**src/rtl/regfile_pkg.sv**
```systemverilog
// Purpose : shared types and sizes for the integer register-file write-back path.
// Latency : n/a (types and constants only).
// Backpressure: n/a.
package regfile_pkg;

    localparam int XLEN = 64;
    localparam int NREG = 32;

    typedef logic [4:0] reg_idx_t;

    // One write-back beat: destination index plus data.
    typedef struct packed {
        reg_idx_t          rd;
        logic [XLEN-1:0]   data;
    } wb_beat_t;

endpackage : regfile_pkg

```
**src/rtl/regfile_scoreboard.sv**
```systemverilog
// Purpose : busy vector of destinations with long-latency writes outstanding, plus RAW/WAW compare.
// Latency : set/clear visible the cycle after; stall is combinational from current busy.
// Backpressure: stall holds issue while any source or the destination is busy.
// Ports   : clk/rst_n; set_en/set_idx (issue of a long op); clr_en/clr_idx (long write-back);
//           valid/rs1/rs2/rd (issuing instruction); stall (hazard against current busy).
module regfile_scoreboard
    import regfile_pkg::*;
#(
    parameter int NREG = 32
) (
    input  logic     clk,
    input  logic     rst_n,
    input  logic     set_en,
    input  reg_idx_t set_idx,
    input  logic     clr_en,
    input  reg_idx_t clr_idx,
    input  logic     valid,
    input  reg_idx_t rs1,
    input  reg_idx_t rs2,
    input  reg_idx_t rd,
    output logic     stall
);

    logic [NREG-1:0] busy;
    logic [NREG-1:0] busy_nxt;

    // Clear applied first so a same-index set wins; x0 can never be busy.
    always_comb begin
        busy_nxt = busy;
        if (clr_en) begin
            busy_nxt[clr_idx] = 1'b0;
        end
        if (set_en) begin
            busy_nxt[set_idx] = 1'b1;
        end
        busy_nxt[0] = 1'b0;
    end

    always_ff @(posedge clk or negedge rst_n) begin
        if (!rst_n) begin
            busy <= '0;
        end else begin
            busy <= busy_nxt;
        end
    end

    // busy[0] is always 0, so index 0 never raises a hazard on either path.
    logic raw;
    logic waw;
    assign raw   = busy[rs1] || busy[rs2];
    assign waw   = busy[rd];
    assign stall = valid && (raw || waw);

endmodule : regfile_scoreboard

```
**src/rtl/regfile_wb_ctrl.sv**
```systemverilog
// Purpose : arbitrates ALU (wb0) and long-latency (wb1) write-back onto one RF write port,
//           tracks long-latency destinations for hazard stalls, forwards the in-flight write.
// Latency : transfer in cycle N -> rf_we/rf_rd/rf_wdata in N+1; forwarding is combinational.
// Backpressure: wb0 preferred; wb1 wins once refused MAX_AGE cycles; iss_stall on RAW/WAW.
// Ports   : wb0_*/wb1_* valid-ready write-back sources; iss_* issue-stage indices and stall;
//           rf_rs*_data in / fwd_rs*_data out operand path; rf_we/rf_rd/rf_wdata registered write.
module regfile_wb_ctrl
    import regfile_pkg::*;
#(
    parameter int XLEN    = 64,
    parameter int NREG    = 32,
    parameter int MAX_AGE = 4
) (
    input  logic            clk,
    input  logic            rst_n,
    input  logic            wb0_valid,
    output logic            wb0_ready,
    input  logic [4:0]      wb0_rd,
    input  logic [XLEN-1:0] wb0_data,
    input  logic            wb1_valid,
    output logic            wb1_ready,
    input  logic [4:0]      wb1_rd,
    input  logic [XLEN-1:0] wb1_data,
    input  logic            iss_valid,
    input  logic            iss_long,
    input  logic [4:0]      iss_rd,
    input  logic [4:0]      iss_rs1,
    input  logic [4:0]      iss_rs2,
    output logic            iss_stall,
    input  logic [XLEN-1:0] rf_rs1_data,
    input  logic [XLEN-1:0] rf_rs2_data,
    output logic [XLEN-1:0] fwd_rs1_data,
    output logic [XLEN-1:0] fwd_rs2_data,
    output logic            rf_we,
    output logic [4:0]      rf_rd,
    output logic [XLEN-1:0] rf_wdata
);

    // ---------------- arbitration ----------------
    logic [3:0] age;
    logic       starve;
    logic       wb0_xfer;
    logic       wb1_xfer;
    logic       xfer;
    wb_beat_t   win;

    assign starve    = (age == 4'(MAX_AGE));
    // wb1 may win only when wb0 is idle or wb1 has waited long enough; the two
    // ready terms are mutually exclusive whenever both sources are valid.
    assign wb0_ready = !(starve && wb1_valid);
    assign wb1_ready = !wb0_valid || starve;
    assign wb0_xfer  = wb0_valid && wb0_ready;
    assign wb1_xfer  = wb1_valid && wb1_ready;
    assign xfer      = wb0_xfer || wb1_xfer;

    always_comb begin
        win = '{rd: wb0_rd, data: wb0_data};
        if (wb1_xfer) begin
            win = '{rd: wb1_rd, data: wb1_data};
        end
    end

    // Counts refused wb1 cycles, saturating so starve stays asserted until wb1 moves.
    always_ff @(posedge clk or negedge rst_n) begin
        if (!rst_n) begin
            age <= '0;
        end else if (wb1_xfer) begin
            age <= '0;
        end else if (wb1_valid && !wb1_ready && (age != 4'(MAX_AGE))) begin
            age <= age + 4'd1;
        end
    end

    // ---------------- output stage ----------------
    always_ff @(posedge clk or negedge rst_n) begin
        if (!rst_n) begin
            rf_we    <= 1'b0;
            rf_rd    <= '0;
            rf_wdata <= '0;
        end else begin
            rf_we <= xfer && (win.rd != 5'd0);
            if (xfer) begin
                rf_rd    <= win.rd;
                rf_wdata <= win.data;
            end
        end
    end

    // ---------------- scoreboard ----------------
    logic set_en;
    assign set_en = iss_valid && iss_long && !iss_stall && (iss_rd != 5'd0);

    regfile_scoreboard #(
        .NREG (NREG)
    ) u_sb (
        .clk     (clk),
        .rst_n   (rst_n),
        .set_en  (set_en),
        .set_idx (iss_rd),
        .clr_en  (wb1_xfer),
        .clr_idx (wb1_rd),
        .valid   (iss_valid),
        .rs1     (iss_rs1),
        .rs2     (iss_rs2),
        .rd      (iss_rd),
        .stall   (iss_stall)
    );

    // ---------------- forwarding ----------------
    // The register file only holds the in-flight write from the following cycle,
    // so the registered write is bypassed onto matching operand reads.
    assign fwd_rs1_data = (rf_we && (rf_rd == iss_rs1) && (iss_rs1 != 5'd0)) ? rf_wdata : rf_rs1_data;
    assign fwd_rs2_data = (rf_we && (rf_rd == iss_rs2) && (iss_rs2 != 5'd0)) ? rf_wdata : rf_rs2_data;

endmodule : regfile_wb_ctrl

```
**config.mk**
```make
export PLATFORM = ihp-sg13g2
export DESIGN_NAME = regfile_wb_ctrl
export DESIGN_NICKNAME = d
export VERILOG_FILES = /design/src/rtl/regfile_pkg.sv /design/src/rtl/regfile_scoreboard.sv /design/src/rtl/regfile_wb_ctrl.sv
export SDC_FILE = /design/constraint.sdc
export NUM_CORES = 1
export LEC_CHECK = 0
export BUFFER_PORTS_ARGS = -buffer_cell sg13g2_buf_4
export CORE_ASPECT_RATIO = 0.9
export CORE_MARGIN = 18
export CORE_UTILIZATION = 49
export CTS_BUF_LIST = sg13g2_buf_8
export CTS_CLUSTER_SIZE = 4
export DETAILED_ROUTE_END_ITERATION = 16
export PLACE_DENSITY = 0.84
export SYNTH_ARGS = -nofsm -noshare
export SYNTH_HDL_FRONTEND = slang
export SYNTH_SLANG_ARGS = --single-unit
```
**constraint.sdc**
```tcl
create_clock -name clk -period 1.8 [get_ports clk]
set_clock_uncertainty 0.05 [all_clocks]
set_input_delay 0.09 -clock clk [delete_from_list [all_inputs] [get_ports clk]]
set_output_delay 0.09 -clock clk [all_outputs]
set_load 0.05 [all_outputs]
```
==> results of run 1 <==
## registers in the layout, indices dropped and copies added (netlist names)
signal / count
rf_we: 1
u_sb.busy: 31
rf_wdata: 64
rf_rd: 5
age: 4
## cells by family after synthesis
| kind of cell | synth area share |
|---|---|
| compound gates | 0.0845 |
| xor+xnor | 0.00791 |
| buf+inv | 0.0715 |
| flops | 0.351 |
| mux | 0.279 |
| simple gates | 0.207 |
## layout by cell type (no fill, tap or decap), types with 5 or more instances in the layout
cell type / n
buf_2: 17
nor3_1: 68
nand2b_1: 7
nor2_1: 168
a21oi_1: 15
mux4_1: 9
nand4_1: 5
xor2_1: 6
buf_4: 491
nand3b_1: 18
dfrbpq_2: 8
nor4_1: 7
dlygate4sd3_1: 103
nor2b_1: 17
a221oi_1: 6
buf_8: 32
nand3_1: 28
o21ai_1: 85
nand2_1: 15
a22oi_1: 17
inv_1: 32
mux2_1: 200
buf_1: 93
dfrbpq_1: 97
mux2_2: 6
## worst max-delay path, delay by kind of cell, from the launching register on
kind	cells	cell delay (ns)
AOI/OAI and AO/OA	1	0.17
buffers and inverters	4	0.84
DFF	1	0.21
and+or+nand+nor	3	0.41
## power by group
| part | total (uW) | internal (uW) | switching (uW) |
|---|---|---|---|
| combinational | 3000 | 1410 | 1590 |
| sequential | 3900 | 3550 | 344 |
| clock | 1300 | 701 | 595 |
| total | 8190 | 5660 | 2530 |
## cell type report
class,instances,area [um2]
clock buffer,17,401
clock inverter,7,38.1
multi-input combinational,705,8530
fill,998,5270
inverter,25,136
timing repair buffer,720,10000
sequential,105,5160
## how the worst min path moves through the flow
stage | endpoint | slack [ns] | depth (start not counted)
2_1_floorplan | age[0] | 0.14 | 0
3_3_place_gp | rf_wdata[54] | 0.22 | 3
3_5_place_dp | rf_wdata[13] | 0.22 | 3
4_1_cts | rf_wdata[24] | 0.0007 | 3
5_1_grt | rf_wdata[29] | 0.002 | 3
6_report | rf_rd[3] | 0.02 | 1
## routing by layer
layer,share of wire,vias to the layer above
Metal2,0.49,5209
Metal4,0.084,22
Metal5,0.0022,-
Metal3,0.43,726
Metal1,-,4657
## timing repair
| item | in CTS | in global routing |
|---|---|---|
| setup buffers | 2 | 6 |
| hold buffers | 93 | 10 |
| endpoints found under the hold margin | 60 | 9 |
| pin swaps | 2 | 9 |
| gates resized for setup | 9 | 31 |
| endpoints found under the setup margin | 113 | 132 |
## per-stage QoR
stage / worst slack (ns) / hold WS (ns) / TNS (ns) / util
5_1_grt: -0.0897 / 0.00156 / -0.634 / 0.822
6_report: -0.00805 / 0.0171 / -0.00805 / 0.822
3_3_place_gp: 0.117 / 0.217 / 0 / 0.741
3_5_place_dp: 0.0863 / 0.220 / 0 / 0.741
4_1_cts: 0.00282 / 0.000748 / 0 / 0.809
2_1_floorplan: 0.301 / 0.137 / 0 / -
==> qor.yml, run 1 <==
violations: "fanout limit, setup timing"
rsz0062_at_grt: "yes"
ios: 488
place_congestion: 0.699
ys_warn_count: 1
cp-end-kind: "flop"
power.density_nw_per_um2: 337
antenna_found_initial: 0
crit_path_top_delay_cell: "dlygate4sd3_1"
io_buffers: 487
postLayoutCellArea_um2: 24300
avgSynthCellArea_um2: 16.0
metal4_usage: 0.0219
worstSetupPathType: "flop to flop"
via_count: 10600
setup_ws_ns: -0.00805
grt_use_total: 0.184
clk_pin_slew_ns: 0.03
finalHoldViolations: 0
synth_largest_area_cell: "dfrbpq_1"
cp_cell_sequence: "inv_1 -> nand4_1 -> o21ai_1 -> buf_4 -> buf_1 -> nor2_1 -> nor3_1 -> dlygate4sd3_1"
grt_util_metal3: 0.285
n_antenna_cell: 0
yosys_register_bits: 105
cts-root-buf: "buf_8"
place_area_um2: 21900
antenna_left: 0
wl_metal3_mm: 28.2
start_util: 0.496
tightestPinTransition_ns: 0.357
power_uw: 8190
critPathMaxStageDelay_ns: 0.42
synthTopCellsByArea: "dfrbpq_1 (35%), mux2_1 (25%), nor2_1 (8.3%)"
grt_overflow: 0
die_h_um: 200
h-tree-depth: 4
stdcell_count: 1579
fp.coreArea_um2: 29600
grt_max_degree: 17
layout.nets: 1861
cts_tree: "built"
maxCapViolCount: 0
worstPathRequired_ns: 1.86
routedLengthmetal2_mm: 32.1
wl_per_cell_um: 41.8
worst_setup_path_start_kind: "flop"
final-max-slew-violation-count: 0
endpoint: "rf_wdata[59]"
r2r_cells: 8
fmax_mhz: 553
r2r_end: "rf_wdata[59]"
wl_metal4_mm: 5.55
finalSetupViolCount: 1
area_delta_synth_final_pct: 65.6
wirelength_mm: 65.9
ys_seq_area_frac: 0.351
hp-class: "primary input to asynchronous set/reset pin"
crit-reg2reg-launch: "age[0]"
synthMostInstantiatedCell: "mux2_1"
drive_gt1_frac: 0.358
drc_errors: 0
slew_headroom: 0.858
drv_fanout: 1
cts.sinks: 105
status: "complete, but fails checks"
period_minus_slack_ns: 1.81
synth_cell_types: 33
synth_top_cells_by_count: "mux2_1 (201), nor2_1 (168), dfrbpq_1 (105), o21ai_1 (85), nor3_1 (71)"
hpwl_mm: 48.9
p_leak_uw: 0.619
viasPerCell: 6.72
grt_pass1_wl_mm: 87.5
vdd_drop_max_mv: 5.56
syn_area_um2: 14700
num_tap_cells: 0
path_max_fanout: 8
numCtsBuffers: 17
final.period_utilization: 1.00
r2r_slack_ns: -0.008
drt_first_pass_iters: 4
yosys_most_used_dff: "dfrbpq_1"
drt_iter0_drc: 956
startpoint: "age[0]"
ctsLongestPathBuffers: 2
arrival_ns: 1.87
grt-busiest-layer: "Metal2"
dp.cells: 1444
grt.metal2_usage: 0.454
rows: 43
grt_pass1_vias: 10000
syn_nets: 1205
synthCells: 918
insertion_delay_ns: 0.24
netlist.area_leader.share: 0.351
die_area_um2: 43700
dieWidth_um: 218
Power figures use the tool's default switching activity.
==> run 2: changes to the inputs <==
Settings changed: ABC_AREA set to 1.
==> qor.yml, run 2 <==
rows: 43  # unchanged
n_antenna_cell: 0  # unchanged
cts.sinks: 105  # unchanged
syn_nets: 1477  # was 1,205
hpwl_mm: 53.0  # was 48.9 mm
r2r_cells: 10  # was 8
die_h_um: 200  # about the same
largest_reg_flops: 64  # unchanged
wirelength_mm: 63.8  # was 65.9 mm
wl_metal3_mm: 29.3  # was 28.2 mm
antenna_found_initial: 0  # unchanged
crit-reg2reg-launch: "age[0]"  # unchanged
finalHoldViolations: 0  # unchanged
area_delta_synth_final_pct: 60.8  # was 65.6%
wl_metal4_mm: 5.52  # was 5.55 mm
hp-start: "wb0_data[38]"
avgSynthCellArea_um2: 12.3  # was 16.0 um2
grt_overflow: 0  # unchanged
ys_seq_area_frac: 0.351  # about the same
worstPathRequired_ns: 1.87  # was 1.86 ns
routedLengthmetal2_mm: 28.9  # was 32.1 mm
dieWidth_um: 218  # about the same
synth_cell_types: 27  # was 33
layout_commonest_cell: "buf_4"  # unchanged
dp.cells: 1737  # was 1,444
seqCellArea_um2: 5150  # was 5160 um2
fmax_mhz: 582  # was 553 MHz
drc_errors: 0  # unchanged
layout.nets: 2124  # was 1,861
finalSetupViolCount: 0  # was 1
final_cell_mix: "buf_4 (496), nand2_1 (275), o21ai_1 (224)"  # was buf_4 (491), mux2_1 (200), nor2_1 (168)
vdd_drop_max_mv: 5.95  # was 5.56 mV
tightestPinTransition_ns: 0.361  # was 0.357 ns
yosys_register_bits: 105  # unchanged
power.density_nw_per_um2: 329  # was 337 nW/um2
ys_warn_count: 1  # unchanged
hold_ws_ns: 0.00894  # was 0.0171 ns
setup_tns_ns: 0  # was -0.00805 ns
period_minus_slack_ns: 1.72  # was 1.81 ns
wl_per_cell_um: 34.6  # was 41.8 um
finish.utilization: 0.797  # was 0.822
hp-class: "primary input to flop"  # was primary input to asynchronous set/reset pin
fillCellCount: 1228  # was 998
cts_tree: "built"  # unchanged
h-tree-depth: 4  # unchanged
worst_setup_path_start_kind: "flop"  # unchanged
final-max-slew-violation-count: 0  # unchanged
synthCells: 1190  # was 918
slew_headroom: 0.856  # was 0.858
path_max_fanout: 8  # unchanged
arrival_ns: 1.79  # was 1.87 ns
num_tap_cells: 0  # unchanged
r2r_end: "rf_wdata[54]"  # was rf_wdata[59]
fp.coreArea_um2: 29600  # unchanged
place_congestion: 0.718  # was 0.699
drt_first_pass_iters: 5  # was 4
top_layer_used: "Metal5"  # unchanged
cp-end-kind: "flop"  # unchanged
drv_fanout: 1  # unchanged
status: "complete, but fails checks"  # unchanged
maxCapViolCount: 0  # unchanged
synth_largest_area_cell: "dfrbpq_1"  # unchanged
p_leak_uw: 0.615  # was 0.619 uW
cts-root-buf: "buf_8"  # unchanged
grt_pass1_wl_mm: 89.0  # was 87.5 mm
syn_area_um2: 14700  # about the same
min_path_cells: 3
stdcell_count: 1842  # was 1,579
numCtsBuffers: 17  # unchanged
yosys_most_used_dff: "dfrbpq_1"  # unchanged
clk_pin_slew_ns: 0.03  # about the same
min_to: "rf_wdata[38]"
netlist.area_leader.share: 0.351  # about the same
insertion_delay_ns: 0.23  # was 0.24 ns
synthMostInstantiatedCell: "nand2_1"  # was mux2_1
power_uw: 7760  # was 8190 uW
final.period_utilization: 0.954  # was 1.00
synthTopCellsByArea: "dfrbpq_1 (35%), o21ai_1 (14%), nand2_1 (14%)"  # was dfrbpq_1 (35%), mux2_1 (25%), nor2_1 (8.3%)
grt_max_degree: 17  # unchanged
drive_gt1_frac: 0.320  # was 0.358
ctsLongestPathBuffers: 2  # unchanged
drt_iter0_drc: 1018  # was 956
grt_use_total: 0.186  # was 0.184
synth_top_cells_by_count: "nand2_1 (276), o21ai_1 (224), nand3_1 (136), inv_1 (111), dfrbpq_1 (105)"  # was mux2_1 (201), nor2_1 (168), dfrbpq_1 (105), o21ai_1 (85), nor3_1 (71)
top_regs: "rf_wdata x64, u_sb.busy x31, rf_rd x5"  # unchanged
via_count: 11500  # was 10.6k
ios: 488  # unchanged
io_buffers: 487  # unchanged
violations: "fanout limit"  # was fanout limit, setup timing
worstSetupPathType: "flop to flop"  # unchanged
r2r_slack_ns: 0.08  # was -0.008 ns
top_register: "rf_wdata"  # unchanged
antenna_left: 0  # unchanged
multiInputGateArea_um2: 7690  # was 8530 um2
start_util: 0.495  # was 0.496
viasPerCell: 6.25  # was 6.72
die_area_um2: 43700  # about the same
grt_pass1_vias: 10900  # was 10.0k
-- run 2: cell count changes in the layout (fill, tap and decap cells not counted), sizes merged, moves of 18 or more --
| cell | delta |
|---|---|
| mux2 | -206 |
| o21ai | +139 |
| nand3b | -18 |
| a21o | +47 |
| nor3 | -62 |
| nand4 | +36 |
| dlygate4sd3 | -27 |
| buf | +26 |
| inv | +96 |
| nor2 | -89 |
| nand2 | +282 |
| nand3 | +108 |
-- run 2: how the worst max path moves through the flow --
stage,startpoint,endpoint,slack [ns],depth (start not counted)
2_1_floorplan,rf_rd[1],fwd_rs2_data[43],0.21,8
3_5_place_dp,iss_rd[0],u_sb.busy[22],0.19,15
5_1_grt,rf_rd[2],fwd_rs2_data[56],-0.02,10
6_report,age[0],rf_wdata[54],0.08,10
4_1_cts,rf_rd[0],fwd_rs1_data[7],0.007,9
3_3_place_gp,iss_rd[0],u_sb.busy[14],0.28,15
-- run 2: power breakdown --
group | internal (uW) | switching (uW)
Clock | 701 | 575
Sequential | 3500 | 190
Combinational | 1120 | 1670
-- run 2: repair_timing --
item                                    4_1_cts  5_1_grt
hold buffers                                 76        0
endpoints found under the hold margin        66        0
endpoints found under the setup margin       15      118
pin swaps                                     1        8
gates resized for setup                       5       28
gates cloned                                  0        0
setup buffers                                 0        5
-- run 2: cell families (layout without fill, tap and decap cells) --
kind of cell,after synthesis,in the layout,share of synthesized area
and+or+nand+nor,571,571,0.322
AOI/OAI and AO/OA,296,296,0.196
buffers and inverters,212,864,0.125
DFF,105,105,0.351
xor gates and xnor gates,6,6,0.00594
-- run 2: per-stage QoR --
step / cell area (um2) / worst slack [ns]
6_report: 23600 / 0.0826
5_1_grt: 23600 / -0.0201
4_1_cts: 23400 / 0.00700
3_5_place_dp: 21700 / 0.192
3_3_place_gp: 21700 / 0.283
2_1_floorplan: 14700 / 0.211
-- run 2: metal layers --
layer / up-vias / track usage
Metal1: 5322 / -
Metal2: 5446 / 0.436
Metal3: 722 / 0.302
Metal4: 18 / 0.0237
Metal5: - / 0
-- run 2: cell type report --
type,instances,area share
Sequential cell,105,0.219
Inverter,121,0.0298
Timing Repair Buffer,719,0.407
Clock inverter,7,0.00162
Multi-Input combinational cell,873,0.326
Clock buffer,17,0.0170
-- run 2: worst max-delay path, stage by stage (launching register included) --
cell and delay (ns):
dfrbpq_1 0.21, nor2_2 0.04, nand3_1 0.05, nand2_2 0.07
nand2_2 0.05, buf_1 0.19, buf_1 0.22, buf_2 0.19
nand3_1 0.11, nand3_1 0.05, dlygate4sd3_1 0.37
==> run 3: changes to the inputs <==
Settings changed: ABC_AREA 1 to 0, HOLD_SLACK_MARGIN set to 0.15.
==> qor.yml, run 3 (synthesis gave the netlist of run 1 again) <==
status: "complete, but fails checks"  # unchanged
violations: "fanout limit"  # unchanged
layout_commonest_cell: "buf_4"  # unchanged
cp_cell_sequence: "dlygate4sd3_1 -> buf_4 -> buf_1 -> buf_1 -> buf_1 -> nor2_1 -> nor3_1 -> dlygate4sd3_1"  # was nor2_2 -> nand3_1 -> nand2_2 -> nand2_2 -> buf_1 -> buf_1 -> buf_2 -> nand3_1 -> nand3_1 -> dlygate4sd3_1
dieWidth_um: 218  # about the same
finalSetupViolCount: 0  # unchanged
start_util: 0.496  # was 0.495
r2r_slack_ns: 0.05  # was 0.08 ns
cts-root-buf: "buf_8"  # unchanged
cts_tree: "built"  # unchanged
dp.cells: 1444  # was 1,737
drt_iter0_drc: 1001  # was 1,018
tightestPinTransition_ns: 0.362  # was 0.361 ns
ctsLongestPathBuffers: 2  # unchanged
hpwl_mm: 48.9  # was 53.0 mm
antenna_found_initial: 0  # unchanged
wirelength_mm: 69.3  # was 63.8 mm
drt_first_pass_iters: 5  # unchanged
endpoint: "rf_wdata[47]"  # was rf_wdata[54]
power_uw: 8350  # was 7760 uW
grt_use_total: 0.200  # was 0.186
antenna_left: 0  # unchanged
num_tap_cells: 0  # unchanged
final.period_utilization: 0.985  # was 0.954
crit_top_cell: "buf_1"  # was nand3_1
insertion_delay_ns: 0.24  # was 0.23 ns
via_count: 11100  # was 11.5k
path_max_fanout: 8  # unchanged
rows: 43  # unchanged
r2r_cells: 9  # was 10
largest_reg_flops: 64  # unchanged
top_register: "rf_wdata"  # unchanged
setup_tns_ns: 0  # unchanged
wl_per_cell_um: 42.6  # was 34.6 um
grt_max_degree: 17  # unchanged
hold_ws_ns: 0.207  # was 0.00894 ns
grt_overflow: 0  # unchanged
area_delta_synth_final_pct: 70.5  # was 60.8%
viasPerCell: 6.82  # was 6.25
clk_pin_slew_ns: 0.04  # was 0.03 ns
setup_ws_ns: 0.0267  # was 0.0826 ns
crit-reg2reg-launch: "age[0]"  # unchanged
period_minus_slack_ns: 1.77  # was 1.72 ns
critPathMaxStageDelay_ns: 0.42  # was 0.37 ns
grt_pass1_wl_mm: 94.3  # was 89.0 mm
cp-end-kind: "flop"  # unchanged
layout.nets: 1910  # was 2,124
power.density_nw_per_um2: 334  # was 329 nW/um2
drc_errors: 0  # unchanged
arrival_ns: 1.84  # was 1.79 ns
die_area_um2: 43700  # about the same
place_congestion: 0.699  # was 0.718
finalHoldViolations: 0  # unchanged
p_leak_uw: 0.595  # was 0.615 uW
path_depth: 8  # was 10
ios: 488  # unchanged
crit_path_top_delay_cell: "dlygate4sd3_1"  # unchanged
drive_gt1_frac: 0.348  # was 0.320
final_cell_mix: "buf_4 (494), mux2_1 (200), nor2_1 (167)"  # was buf_4 (496), nand2_1 (275), o21ai_1 (224)
fillCellCount: 910  # was 1,228
r2r_end: "rf_wdata[28]"  # was rf_wdata[54]
final-max-slew-violation-count: 0  # unchanged
drv_fanout: 1  # unchanged
hp-class: "primary input to flop"  # unchanged
startpoint: "wb0_valid"  # was age[0]
vdd_drop_max_mv: 5.98  # was 5.95 mV
fp.coreArea_um2: 29600  # unchanged
cts.sinks: 105  # unchanged
die_h_um: 200  # about the same
worstPathRequired_ns: 1.86  # was 1.87 ns
dp_slack_ns: 0.0863  # was 0.192 ns
io_buffers: 487  # unchanged
fmax_mhz: 564  # was 582 MHz
grt_pass1_vias: 10500  # was 10.9k
n_antenna_cell: 0  # unchanged
slew_headroom: 0.856  # about the same
worstSetupPathType: "primary input to flop"  # was flop to flop
h-tree-depth: 4  # unchanged
cpLargestDelayFamily: "buffers and inverters"  # unchanged
maxCapViolCount: 0  # unchanged
top_regs: "rf_wdata x64, u_sb.busy x31, rf_rd x5"  # unchanged
worst_setup_path_start_kind: "primary input"  # was flop
numCtsBuffers: 17  # unchanged
stdcell_count: 1628  # was 1,842
path_buf_inv: 6  # was 4
==> run 3: cell count changes in the layout (fill, tap and decap cells not counted), sizes merged, moves of 36 or more <==
cell / delta
mux2: +206
o21ai: -139
nand4: -36
inv: -96
nand2: -282
dlygate4sd3: +69
nand3: -108
a21o: -47
nor2: +89
nor3: +62
==> run 3: final cells by class <==
| class | count | area (um2) | share of cell area |
|---|---|---|---|
| Clock buffer | 17 | 401 | 0.0160 |
| Clock inverter | 7 | 38.1 | 0.00152 |
| Inverter | 25 | 136 | 0.00544 |
| Multi-Input combinational cell | 705 | 8530 | 0.341 |
| Sequential cell | 105 | 5150 | 0.206 |
| Timing Repair Buffer | 769 | 10800 | 0.430 |
==> run 3: worst min path at each step <==
stage               endpoint    startpoint  slack (ns)  cells after the start
2_1_floorplan         age[0]         rst_n        0.14                      0
3_3_place_gp    rf_wdata[54]  wb0_data[54]        0.22                      3
3_5_place_dp    rf_wdata[13]  wb0_data[13]        0.22                      3
4_1_cts         u_sb.busy[6]     iss_rd[4]        0.18                      6
5_1_grt        u_sb.busy[17]      iss_long        0.20                      5
6_report        u_sb.busy[6]     iss_rd[4]        0.21                      6
==> run 3: routing by layer <==
metal / global-route usage / wire (um)
Metal4: 0.0276 / 6780
Metal2: 0.505 / 33400
Metal3: 0.297 / 29100
Metal5: 0 / 37
==> run 3: tightest hold or removal path, stage by stage <==
cell and delay (ns):
buf_4 0.09, nor2_1 0.07, nand2_1 0.06, nor2_1 0.05, nand3_1 0.05, o21ai_1 0.05
==> run 3: power breakdown <==
part / switching (uW) / internal, uW
clock network: 605 / 701
logic: 1640 / 1510
registers: 350 / 3550
total: 2590 / 5760
==> run 3: stage by stage <==
| step | util | area, um2 |
|---|---|---|
| after floorplan | - | 14700 |
| after global placement | 0.741 | 21900 |
| after detailed placement | 0.741 | 21900 |
| after CTS | 0.838 | 24800 |
| after global routing | 0.846 | 25000 |
| final | 0.846 | 25000 |
==> run 3: timing repair <==
| item | 4_1_cts | 5_1_grt |
|---|---|---|
| endpoints found under the hold margin | 87 | 0 |
| hold buffers | 145 | 0 |
| setup endpoints to repair | 113 | 158 |
| pin swaps | 2 | 7 |
| setup buffers | 2 | 13 |
| gates resized for setup | 9 | 30 |
